==> config.mk <==
export PLATFORM = ihp-sg13g2
export DESIGN_NAME = axi_llc_r_resp_buf
export DESIGN_NICKNAME = d
export VERILOG_FILES = /design/src/rtl/axi_llc_r_resp_buf.sv
export SDC_FILE = /design/constraint.sdc
export NUM_CORES = 1
export LEC_CHECK = 0
export ABC_AREA = 0
export BUFFER_PORTS_ARGS = -buffer_cell sg13g2_buf_2
export CORE_MARGIN = 20
export CORE_UTILIZATION = 35
export DETAILED_ROUTE_END_ITERATION = 12
export REMOVE_ABC_BUFFERS = 1
export SETUP_SLACK_MARGIN = 0.5
export SYNTH_ARGS = -nofsm -noshare
export SYNTH_HDL_FRONTEND = slang
export SYNTH_SLANG_ARGS = --single-unit
==> constraint.sdc <==
create_clock -name clk_i -period 1.2 [get_ports clk_i]
set_input_delay 0.06 -clock clk_i [delete_from_list [all_inputs] [get_ports clk_i]]
set_output_delay 0.06 -clock clk_i [all_outputs]
set_load 0.01 [all_outputs]
==> src/rtl/axi_llc_r_resp_buf.sv <==
// Credit-controlled response buffer between the LLC data-way output mux and the AXI R channel.
// Way responses are stored in a circular FIFO and replayed in order as R beats; credits track reserved slots.
module axi_llc_r_resp_buf #(
    parameter int unsigned DataWidth = 64,
    parameter int unsigned IdWidth   = 6,
    parameter int unsigned Depth     = 4
) (
    input  logic                         clk_i,
    input  logic                         rst_ni,
    input  logic                         req_grant_i,
    output logic                         can_issue_o,
    input  logic                         way_valid_i,
    output logic                         way_ready_o,
    input  logic [DataWidth-1:0]         way_data_i,
    input  logic [IdWidth-1:0]           way_id_i,
    input  logic                         way_last_i,
    output logic                         r_valid_o,
    input  logic                         r_ready_i,
    output logic [DataWidth-1:0]         r_data_o,
    output logic [IdWidth-1:0]           r_id_o,
    output logic                         r_last_o,
    output logic [1:0]                   r_resp_o,
    output logic [$clog2(Depth+1)-1:0]   usage_o
);

    localparam int unsigned CntW = $clog2(Depth + 1);
    localparam int unsigned PtrW = (Depth > 1) ? $clog2(Depth) : 1;
    localparam logic [CntW-1:0] DepthCnt = CntW'(Depth);
    localparam logic [PtrW-1:0] LastPtr  = PtrW'(Depth - 1);

    typedef struct packed {
        logic [DataWidth-1:0] data;
        logic [IdWidth-1:0]   id;
        logic                 last;
    } entry_t;

    entry_t          mem_q [Depth];
    logic [PtrW-1:0] wr_ptr_q, wr_ptr_d;
    logic [PtrW-1:0] rd_ptr_q, rd_ptr_d;
    logic [CntW-1:0] usage_q, usage_d;
    logic [CntW-1:0] reserved_q, reserved_d;
    logic            push;
    logic            pop;

    // All handshake-side outputs depend on registers only, never on r_ready_i.
    assign way_ready_o = (usage_q < DepthCnt);
    assign can_issue_o = (reserved_q < DepthCnt);
    assign r_valid_o   = (usage_q != '0);
    assign usage_o     = usage_q;
    assign r_resp_o    = 2'b00;

    assign push = way_valid_i & way_ready_o;
    assign pop  = r_valid_o & r_ready_i;

    // Head fields are forced to zero while empty so stale storage never leaks onto R.
    always_comb begin
        r_data_o = '0;
        r_id_o   = '0;
        r_last_o = 1'b0;
        if (r_valid_o) begin
            r_data_o = mem_q[rd_ptr_q].data;
            r_id_o   = mem_q[rd_ptr_q].id;
            r_last_o = mem_q[rd_ptr_q].last;
        end
    end

    always_comb begin
        wr_ptr_d   = wr_ptr_q;
        rd_ptr_d   = rd_ptr_q;
        usage_d    = usage_q;
        reserved_d = reserved_q;

        if (push) begin
            wr_ptr_d = (wr_ptr_q == LastPtr) ? '0 : wr_ptr_q + PtrW'(1);
        end
        if (pop) begin
            rd_ptr_d = (rd_ptr_q == LastPtr) ? '0 : rd_ptr_q + PtrW'(1);
        end

        case ({push, pop})
            2'b10:   usage_d = usage_q + CntW'(1);
            2'b01:   usage_d = usage_q - CntW'(1);
            default: usage_d = usage_q;
        endcase

        case ({req_grant_i, pop})
            2'b10:   reserved_d = reserved_q + CntW'(1);
            2'b01:   reserved_d = reserved_q - CntW'(1);
            default: reserved_d = reserved_q;
        endcase
    end

    always_ff @(posedge clk_i or negedge rst_ni) begin
        if (!rst_ni) begin
            wr_ptr_q   <= '0;
            rd_ptr_q   <= '0;
            usage_q    <= '0;
            reserved_q <= '0;
        end else begin
            wr_ptr_q   <= wr_ptr_d;
            rd_ptr_q   <= rd_ptr_d;
            usage_q    <= usage_d;
            reserved_q <= reserved_d;
        end
    end

    // Storage carries no reset; validity is tracked purely by usage_q.
    always_ff @(posedge clk_i) begin
        if (push) begin
            mem_q[wr_ptr_q] <= '{data: way_data_i, id: way_id_i, last: way_last_i};
        end
    end

`ifndef SYNTHESIS
    // A grant coinciding with an R handshake leaves the credit count unchanged, so it cannot overflow.
    a_grant_legal: assert property (@(posedge clk_i) disable iff (!rst_ni)
        req_grant_i |-> (can_issue_o || pop));
    a_no_way_backpressure: assert property (@(posedge clk_i) disable iff (!rst_ni)
        way_valid_i |-> way_ready_o);
    a_resp_reserved: assert property (@(posedge clk_i) disable iff (!rst_ni)
        way_valid_i |-> (usage_q < reserved_q));
    a_count_order: assert property (@(posedge clk_i) disable iff (!rst_ni)
        (usage_q <= reserved_q) && (reserved_q <= DepthCnt));
    a_r_stable: assert property (@(posedge clk_i) disable iff (!rst_ni)
        (r_valid_o && !r_ready_i) |=> (r_valid_o && $stable({r_data_o, r_id_o, r_last_o})));
`endif

endmodule

==> flow_summary.json, run 1 <==
{
  "outcome": "finished, violations left",
  "violations": "negative setup slack",
  "drive_gt1_frac": 0.237,
  "h-tree-depth": 3,
  "clk_path_buf_depth": 3,
  "period_minus_slack_ns": 1.27,
  "ys.flop_type": "dfrbpq_1",
  "finalCritPeriodShare": 1.06,
  "synth_area_leaders": "dfrbpq_1, mux2_1, mux4_1, and2_1, buf_16",
  "reg2regPathDepth": 7,
  "min_path_cells": 4,
  "r2r_start": "usage_o[2]$_DFFE_PN0P_",
  "postRouteAntennaNets": 0,
  "regArea_um2": 14400,
  "avgSynthCellArea_um2": 29.9,
  "clock_latency_ns": 0.31,
  "multiInputGateArea_um2": 8980,
  "grt_pass1_wl_mm": 68.9,
  "yosys.area.top_type": "dfrbpq_1",
  "crit_path_start_kind": "register",
  "insertedDiodeCount": 0,
  "cp_data_required_time_ns": 1.14,
  "peakVddDrop_uv": 12900,
  "die_area_um2": 93900,
  "area_growth_pct": 39.1,
  "leakagePower_nw": 2540,
  "drt_wl_total_mm": 45.3,
  "ys_seq_area_frac": 0.580,
  "core.rowCount": 69,
  "cap_violations": 0,
  "tightest_slew_ns": 0.281,
  "gp_congestion": 0.505,
  "skew_ns": 0.00624,
  "drtIter0Drc": 226,
  "hp-class": "in2reg",
  "r2r_slack_ns": 0.04,
  "crit_type": "reg2out",
  "antenna_found_initial": 0,
  "drc": 0,
  "final_max_slew_viol_count": 0,
  "utilization": 0.498,
  "place_hpwl_mm": 32.8,
  "yosys.area.top_type_share": 0.580,
  "cts_num_sinks": 294,
  "drv_fanout": 0,
  "yosys_warnings": 1,
  "numPortBuffers": 152,
  "first_pass_iters": 4,
  "wl_per_cell_um": 30.6,
  "rsz0062_at_grt": "true",
  "relSlewSlack": 0.888,
  "dp_cells": 1313,
  "die_w_um": 306,
  "tap_cells": 0,
  "grt-ovfl-total": 0,
  "num_vias": 8030,
  "cts_made_buffers": 46,
  "grt_pass1_vias": 9216,
  "cts_tree": "built",
  "worstPathMaxFanout": 8,
  "holdPathEnd": "reserved_q[2]$_DFFE_PN0P_",
  "finalHoldViolations": 0,
  "arrival_ns": 1.21,
  "powerDensity_nw_per_um2": 1310,
  "chipHeight_um": 306,
  "hp-start": "req_grant_i",
  "path_clk_slew_ns": 0.03,
  "cts_root_buffer": "buf_8",
  "hold_ws_ns": 0.0491,
  "r2r-end": "mem_q[2][12]$_DFFE_PP_",
  "grt_max_degree": 9,
  "setup_viol": 52,
  "nets": 1554,
  "total_power_mw": 45.2,
  "core-area_um2": 69400,
  "synthCells": 832,
  "synth_seq_cells": 294,
  "synth_cell_type_count": 31,
  "avgViaCountPerCell": 5.43,
  "syn-cell-area_um2": 24800,
  "stdcell_count": 1480,
  "fmax_ghz": 0.787,
  "fillCellCount": 3586,
  "grt_usage": 0.0631,
  "ioPinCount": 155,
  "worst_setup_path_end_kind": "primary output",
  "start_util": 0.358,
  "fin_ws_ns": -0.0703
}
==> worst max-delay path, stage by stage (launching register included) <==
cell and delay (ns):
dfrbpq_2 0.20, buf_8 0.12, buf_16 0.09, buf_16 0.08
mux4_1 0.23, and2_1 0.09, buf_2 0.08
==> cells by family (layout without fill, tap and decap cells) <==
logic type             after synthesis  in the layout  share of synthesized area
AND/OR/NAND/NOR                     90             90                     0.0342
AO/OA/AOI/OAI                       11             11                    0.00452
flip-flops                         294            294                      0.580
XOR/XNOR                             9              9                    0.00526
other                                2            286                   0.000584
multiplexers                       356            356                      0.317
buffers and inverters               70            434                     0.0585
==> Yosys cell counts, types with 2 or more instances <==
cell / n
a22oi_1: 5
and2_1: 72
xnor2_1: 8
buf_8: 20
mux2_1: 285
buf_4: 11
nor2b_1: 2
nor3_2: 2
buf_16: 14
nor2_2: 2
dfrbpq_1: 294
nand3_1: 2
buf_2: 9
nand2_1: 2
inv_1: 6
o21ai_1: 4
mux4_1: 71
buf_1: 10
==> through the flow <==
stage	TNS [ns]	cell area, µm²	setup WS [ns]
5_1_grt	-9.70	34600	-0.161
3_5_place_dp	0	28400	0.0672
6_report	-1.14	34600	-0.0703
3_3_place_gp	0	28400	0.0773
4_1_cts	-5.57	34000	-0.103
2_1_floorplan	-426.27	25500	-1.66
==> what timing repair did <==
action,in CTS,in global routing
gates resized for setup,196,25
setup buffers,31,13
endpoints found under the hold margin,287,0
endpoints found under the setup margin,368,371
hold buffers,73,0
pin swaps,14,5
==> power by group <==
part           total, mW  switching, mW  internal [mW]
combinational       15.3           5.18           10.1
sequential          21.6           1.66           20.0
clock               8.25           2.87           5.38
==> flip-flops by register name (all words and copies together), names as in the netlist <==
| name | flops |
|---|---|
| wr_ptr_q | 2 |
| rd_ptr_q | 2 |
| mem_q | 284 |
| usage_o | 3 |
| reserved_q | 3 |
==> layer usage <==
metal,vias to the layer above,GRT usage,wire (µm)
Metal1,4365,-,-
Metal2,3653,0.152,24700
Metal3,12,0.105,20500
Metal4,0,0,60
Metal5,-,0,0
==> area by class of cell <==
class	count	share of cell area
clock inverter	1	0.000210
timing repair buffer	378	0.203
sequential	294	0.417
tie	286	0.0601
inverter	6	0.00116
multi-input combinational	466	0.260
clock buffer	49	0.0587
==> cells in the final DEF (no fill, tap or decap), types with 2 or more instances in the layout <==
cell type      instances
dfrbpq_1             289
mux2_1               285
tiehi                284
buf_2                152
buf_16                97
buf_8                 77
dlygate4sd3_1         73
mux4_1                71
and2_1                71
buf_1                 21
xnor2_1                8
buf_4                  7
a22oi_1                5
dfrbpq_2               5
inv_1                  4
o21ai_1                4
inv_2                  2
nor3_2                 2
nor2_2                 2
nand2_1                2
nor2b_1                2
nand3_1                2
tielo                  2
==> worst max path at each step <==
stage | depth (start not counted) | end | startpoint
floorplan | 2 | r_data_o[0] | rd_ptr_q[0]$_DFFE_PN0P_
global route | 6 | r_data_o[49] | rd_ptr_q[0]$_DFFE_PN0P_
finish | 6 | r_data_o[2] | rd_ptr_q[0]$_DFFE_PN0P_
CTS | 6 | r_data_o[49] | rd_ptr_q[0]$_DFFE_PN0P_
detailed placement | 7 | mem_q[1][25]$_DFFE_PP_ | way_valid_i
global placement | 7 | mem_q[1][38]$_DFFE_PP_ | way_valid_i
Power figures use the tool's default switching activity.
==> run 2, diff against run 1 <==
--- a/config.mk
+++ b/config.mk
@@ -8,7 +8,8 @@
 export ABC_AREA = 0
 export BUFFER_PORTS_ARGS = -buffer_cell sg13g2_buf_2
 export CORE_MARGIN = 20
-export CORE_UTILIZATION = 35
+export CORE_UTILIZATION = 23
+export CTS_CLUSTER_DIAMETER = 100
 export DETAILED_ROUTE_END_ITERATION = 12
 export REMOVE_ABC_BUFFERS = 1
 export SETUP_SLACK_MARGIN = 0.5
==> flow_summary.json, run 2 (synthesis results as in run 1) <==
{
  "outcome": "finished, violations left",
  "violations": "negative setup slack",
  "die_area_um2": 136000,
  "tightest_slew_ns": 0.166,
  "drc": 0,
  "cap_violations": 0,
  "grt_max_degree": 9,
  "clock_latency_ns": 0.27,
  "final_max_slew_viol_count": 0,
  "rsz0062_at_grt": "true",
  "dp_slack_ns": 0.0860,
  "clk_path_buf_depth": 3,
  "path_clk_slew_ns": 0.02,
  "stdcell_count": 1514,
  "core.rowCount": 86,
  "area_growth_pct": 41.7,
  "avgViaCountPerCell": 5.39,
  "fillCellCount": 6552,
  "cts_root_buffer": "buf_16",
  "final_common_cell": "dfrbpq_1",
  "drive_gt1_frac": 0.240,
  "dr_wl_metal3_mm": 23.1,
  "grt_pass1_wl_mm": 72.0,
  "wl_metal2_mm": 25.2,
  "cp_data_required_time_ns": 1.34,
  "gp_congestion": 0.520,
  "wl_per_cell_um": 32.0,
  "h-tree-depth": 3,
  "grt_usage": 0.0458,
  "largest_reg_flops": 284,
  "finalHoldViolations": 0,
  "peakVddDrop_uv": 22200,
  "drv_fanout": 0,
  "ioPinCount": 155,
  "skew_ns": 0.0108,
  "crit_type": "reg2reg",
  "mostFrequentLayoutCells": "dfrbpq_1, mux2_1, tiehi",
  "cts_tree": "built",
  "core-area_um2": 107000,
  "metal4_length_um": 174,
  "cts_num_sinks": 294,
  "drt_wl_total_mm": 48.5,
  "antenna_found_initial": 0,
  "final_cell_area_um2": 35200,
  "crit_path_start_kind": "register",
  "fmax_ghz": 0.804,
  "placed_cell_area_um2": 28300,
  "grt-ovfl-total": 0,
  "total_power_mw": 46.5,
  "top_register": "mem_q",
  "cts_made_buffers": 49,
  "hold_ws_ns": 0.0802,
  "insertedDiodeCount": 0,
  "drtIter0Drc": 201,
  "hp-class": "in2reg",
  "grt_pass1_vias": 9322,
  "die_w_um": 369,
  "start_util": 0.233,
  "fin_ws_ns": -0.0433,
  "worstPathMaxFanout": 3,
  "arrival_ns": 1.38,
  "chipHeight_um": 369,
  "powerDensity_nw_per_um2": 1320,
  "first_pass_iters": 4,
  "leakagePower_nw": 4830,
  "dp_cells": 1308,
  "postRouteAntennaNets": 0,
  "setup_viol": 27,
  "nets": 1585,
  "r2r_slack_ns": -0.04,
  "num_vias": 8159,
  "numPortBuffers": 152,
  "place_hpwl_mm": 35.4,
  "tap_cells": 0,
  "period_minus_slack_ns": 1.24,
  "worst_setup_path_end_kind": "register",
  "finalCritPeriodShare": 1.04,
  "relSlewSlack": 0.934
}
run 2: cell count changes in the layout (fill, tap and decap cells not counted), moves of 4 or more:
| cell | delta |
|---|---|
| buf_8 | -23 |
| buf_1 | +21 |
| buf_16 | +19 |
| buf_2 | +13 |
| and2_1 | -4 |
| and2_2 | +4 |
run 2: final cells by class:
cell class,instances,area [µm²],share of cell area
multi-input combinational,466,8990,0.255
inverter,6,36.3,0.00103
clock buffer,53,2400,0.0683
sequential,294,14400,0.410
timing repair buffer,406,7260,0.206
tie,286,2080,0.0590
clock inverter,3,18.1,0.000516
run 2: what timing repair did:
item	in CTS	in global routing
hold buffers	74	0
setup endpoints to repair	370	371
hold endpoints to repair	278	0
resized for setup	156	76
pin swaps	7	7
setup buffers	39	37
run 2: worst paths after layout:
kind	start	end	cells past startpoint
setup / recovery	usage_o[2]$_DFFE_PN0P_	usage_o[1]$_DFFE_PN0P_	12
hold / removal	req_grant_i	reserved_q[2]$_DFFE_PN0P_	4
setup reg to reg	usage_o[2]$_DFFE_PN0P_	usage_o[1]$_DFFE_PN0P_	12
hold reg to reg	reserved_q[1]$_DFFE_PN0P_	reserved_q[1]$_DFFE_PN0P_	1
max in group asynchronous	rst_ni	rd_ptr_q[0]$_DFFE_PN0P_	3
min in group asynchronous	rst_ni	usage_o[2]$_DFFE_PN0P_	2
run 2: metal layers:
layer   GRT usage  vias up  part of all wire
Metal1          -     4434                 -
Metal2      0.104     3698              0.52
Metal3     0.0809       27              0.48
Metal4          0        0            0.0036
Metal5          0        -                 0
run 2: where the power goes:
part,switching [mW],internal [mW],total [mW]
clock network,3.12,6.43,9.55
registers,1.66,20.0,21.6
logic,5.31,10.0,15.3
total,10.1,36.4,46.5
run 2: through the flow:
stage,utilization,TNS (ns)
final,0.330,-0.357
after global routing,0.330,-11.19
after CTS,0.320,-2.53
after detailed placement,0.265,0
after global placement,0.265,0
after floorplan,-,-426.27
run 2: critical path: stages, from the launching register on:
cell and delay, ns:
dfrbpq_2 0.18, buf_2 0.09, nor2b_2 0.06, buf_1 0.07
buf_1 0.08, buf_1 0.07, buf_1 0.07, buf_1 0.08
buf_1 0.08, buf_1 0.08, buf_1 0.07, nand3b_1 0.08
o21ai_1 0.10
==> run 3, diff against run 2 <==
--- a/config.mk
+++ b/config.mk
@@ -5,7 +5,7 @@
 export SDC_FILE = /design/constraint.sdc
 export NUM_CORES = 1
 export LEC_CHECK = 0
-export ABC_AREA = 0
+export ABC_AREA = 1
 export BUFFER_PORTS_ARGS = -buffer_cell sg13g2_buf_2
 export CORE_MARGIN = 20
 export CORE_UTILIZATION = 23
==> flow_summary.json, run 3 <==
{
  "outcome": "finished, violations left",
  "violations": "negative setup slack",
  "insertedDiodeCount": 0,
  "fmax_ghz": 0.756,
  "yosys.area.top_type_share": 0.558,
  "fin_tns_setup_ns": -0.547,
  "crit_type": "reg2reg",
  "grt-busiest-layer": "Metal2",
  "clock_latency_ns": 0.28,
  "relSlewSlack": 0.933,
  "use_metal4": 0.000564,
  "start_util": 0.235,
  "cts_root_buffer": "buf_16",
  "place_hpwl_mm": 40.7,
  "num_vias": 12100,
  "ys.flop_type": "dfrbpq_1",
  "synth_common_cells": "o21ai_1, nand2_1, dfrbpq_1",
  "fin_ws_ns": -0.123,
  "cap_violations": 0,
  "avgViaCountPerCell": 5.15,
  "setup_viol": 30,
  "use_metal3": 0.0838,
  "ys_seq_area_frac": 0.558,
  "path_clk_slew_ns": 0.02,
  "fillCellCount": 6840,
  "postRouteAntennaNets": 0,
  "dp_cells": 2142,
  "drive_gt1_frac": 0.246,
  "yosys.area.top_type": "dfrbpq_1",
  "grt_usage": 0.0512,
  "multiInputGateArea_um2": 9460,
  "synth_cell_type_count": 23,
  "skew_ns": 0.00568,
  "drt_wl_total_mm": 56.8,
  "yosys_warnings": 1,
  "cts_tree": "built",
  "powerDensity_nw_per_um2": 1260,
  "final_common_cell": "o21ai_1",
  "largest_reg_flops": 284,
  "core-area_um2": 110000,
  "finalHoldViolations": 0,
  "avgSynthCellArea_um2": 16.1,
  "arrival_ns": 1.46,
  "use_metal2": 0.124,
  "grt_pass1_vias": 12500,
  "drv_fanout": 0,
  "die_area_um2": 141000,
  "core.rowCount": 87,
  "worstPathMaxFanout": 4,
  "regArea_um2": 14400,
  "peakVddDrop_uv": 29000,
  "synth.most_common_cell": "o21ai_1",
  "ioPinCount": 155,
  "drtIter0Drc": 432,
  "cts_num_sinks": 294,
  "dp_slack_ns": 0.00899,
  "hp-class": "in2reg",
  "r2r_slack_ns": -0.12,
  "grt_pass1_wl_mm": 85.0,
  "finalCritPeriodShare": 1.10,
  "mostFrequentLayoutCells": "o21ai_1, dfrbpq_1, tiehi",
  "grt_max_degree": 9,
  "r2r_start": "usage_o[2]$_DFFE_PN0P_",
  "gp_congestion": 0.516,
  "tightest_slew_ns": 0.167,
  "die_w_um": 375,
  "reg2regPathDepth": 15,
  "r2r-end": "usage_o[2]$_DFFE_PN0P_",
  "holdPathEnd": "mem_q[0][70]$_DFFE_PP_",
  "synth_area_leaders": "dfrbpq_1, o21ai_1, nand2_1, a21oi_1, nand2b_1",
  "antenna_found_initial": 0,
  "numPortBuffers": 152,
  "final_max_slew_viol_count": 0,
  "worst_setup_path_end_kind": "register",
  "drc": 0,
  "synthCells": 1602,
  "crit_path_start_kind": "register",
  "nets": 2412,
  "rsz0062_at_grt": "true",
  "hp-start": "way_data_i[63]",
  "cp_data_required_time_ns": 1.34,
  "cts_made_buffers": 49,
  "period_minus_slack_ns": 1.32,
  "wl_per_cell_um": 24.3,
  "min_path_cells": 3,
  "syn-cell-area_um2": 25800,
  "stdcell_count": 2343,
  "leakagePower_nw": 4780,
  "first_pass_iters": 5,
  "clk_path_buf_depth": 3,
  "grt-ovfl-total": 0,
  "h-tree-depth": 3,
  "tap_cells": 0,
  "synth_seq_cells": 294,
  "area_growth_pct": 53.0,
  "top_register": "mem_q",
  "chipHeight_um": 375
}
-- run 3: cell types whose count changed in the layout (fill, tap and decap cells not counted), moves of 28 or more --
| cell | delta |
|---|---|
| and2_1 | -66 |
| nand2_1 | +229 |
| a21oi_1 | +86 |
| nand2_2 | +71 |
| o21ai_1 | +354 |
| inv_1 | +144 |
| buf_16 | +47 |
| mux4_1 | -71 |
| a21oi_2 | +56 |
| nand3_1 | +73 |
| mux2_1 | -285 |
| buf_1 | +28 |
| nand2b_1 | +142 |
-- run 3: layer usage --
metal,share of wire,wire length [µm]
Metal3,0.43,24300
Metal5,0,0
Metal4,0.016,895
Metal2,0.56,31700
-- run 3: power by group --
part | internal (mW) | switching [mW]
clock network | 6.32 | 3.16
registers | 19.4 | 1.50
logic | 10.7 | 8.76
total | 36.4 | 13.4
-- run 3: final cells by class --
cell class,count,area share
Clock buffer,53,0.0598
Clock inverter,5,0.000873
Inverter,152,0.0217
Multi-Input combinational cell,1035,0.240
Sequential cell,294,0.365
Tie cell,286,0.0526
Timing Repair Buffer,518,0.261
-- run 3: how the worst max path moves through the flow --
stage	startpoint	endpoint	slack [ns]	cells after the start
global route	usage_o[2]$_DFFE_PN0P_	usage_o[2]$_DFFE_PN0P_	-0.20	15
finish	usage_o[2]$_DFFE_PN0P_	usage_o[2]$_DFFE_PN0P_	-0.12	15
floorplan	usage_o[2]$_DFFE_PN0P_	mem_q[2][0]$_DFFE_PP_	-2.41	5
global placement	usage_o[2]$_DFFE_PN0P_	mem_q[3][54]$_DFFE_PP_	0.04	8
CTS	rd_ptr_q[0]$_DFFE_PN0P_	r_data_o[31]	-0.11	7
detailed placement	usage_o[2]$_DFFE_PN0P_	mem_q[3][27]$_DFFE_PP_	0.009	8
-- run 3: timing repair --
item,in CTS,in global routing
pin swaps,51,68
resized for setup,260,285
endpoints found under the setup margin,370,371
endpoints found under the hold margin,219,8
setup buffers,32,42
hold buffers,64,5
-- run 3: worst max-delay path, cell delays in order (launching register included) --
cell and delay [ns]:
dfrbpq_2 0.19, inv_4 0.04, buf_1 0.06, buf_1 0.06, buf_2 0.07, buf_2 0.07, buf_2 0.07, buf_1 0.07
buf_1 0.07, buf_1 0.06, buf_1 0.06, buf_1 0.06, buf_1 0.06, buf_2 0.07, a21o_1 0.11, o21ai_1 0.05
-- run 3: cell families (layout without fill, tap and decap cells) --
logic type,Yosys count,in the layout,share of synthesized area
simple gates,525,525,0.164
flops,294,294,0.558
compound gates,502,502,0.177
xor+xnor,8,8,0.00450
buf+inv,271,728,0.0968
other cells,2,286,0.000562
-- run 3: metrics by stage --
stage               hold slack (ns)  instance area (µm²)  power, mW  utilization
floorplan                     0.157                26200       28.4            -
global placement              0.273                30300       34.6        0.275
detailed placement            0.277                30300       34.8        0.275
CTS                        0.000116                36400       47.3        0.331
global route                0.00634                39500       52.6        0.359
finish                       0.0566                39500       49.8        0.359
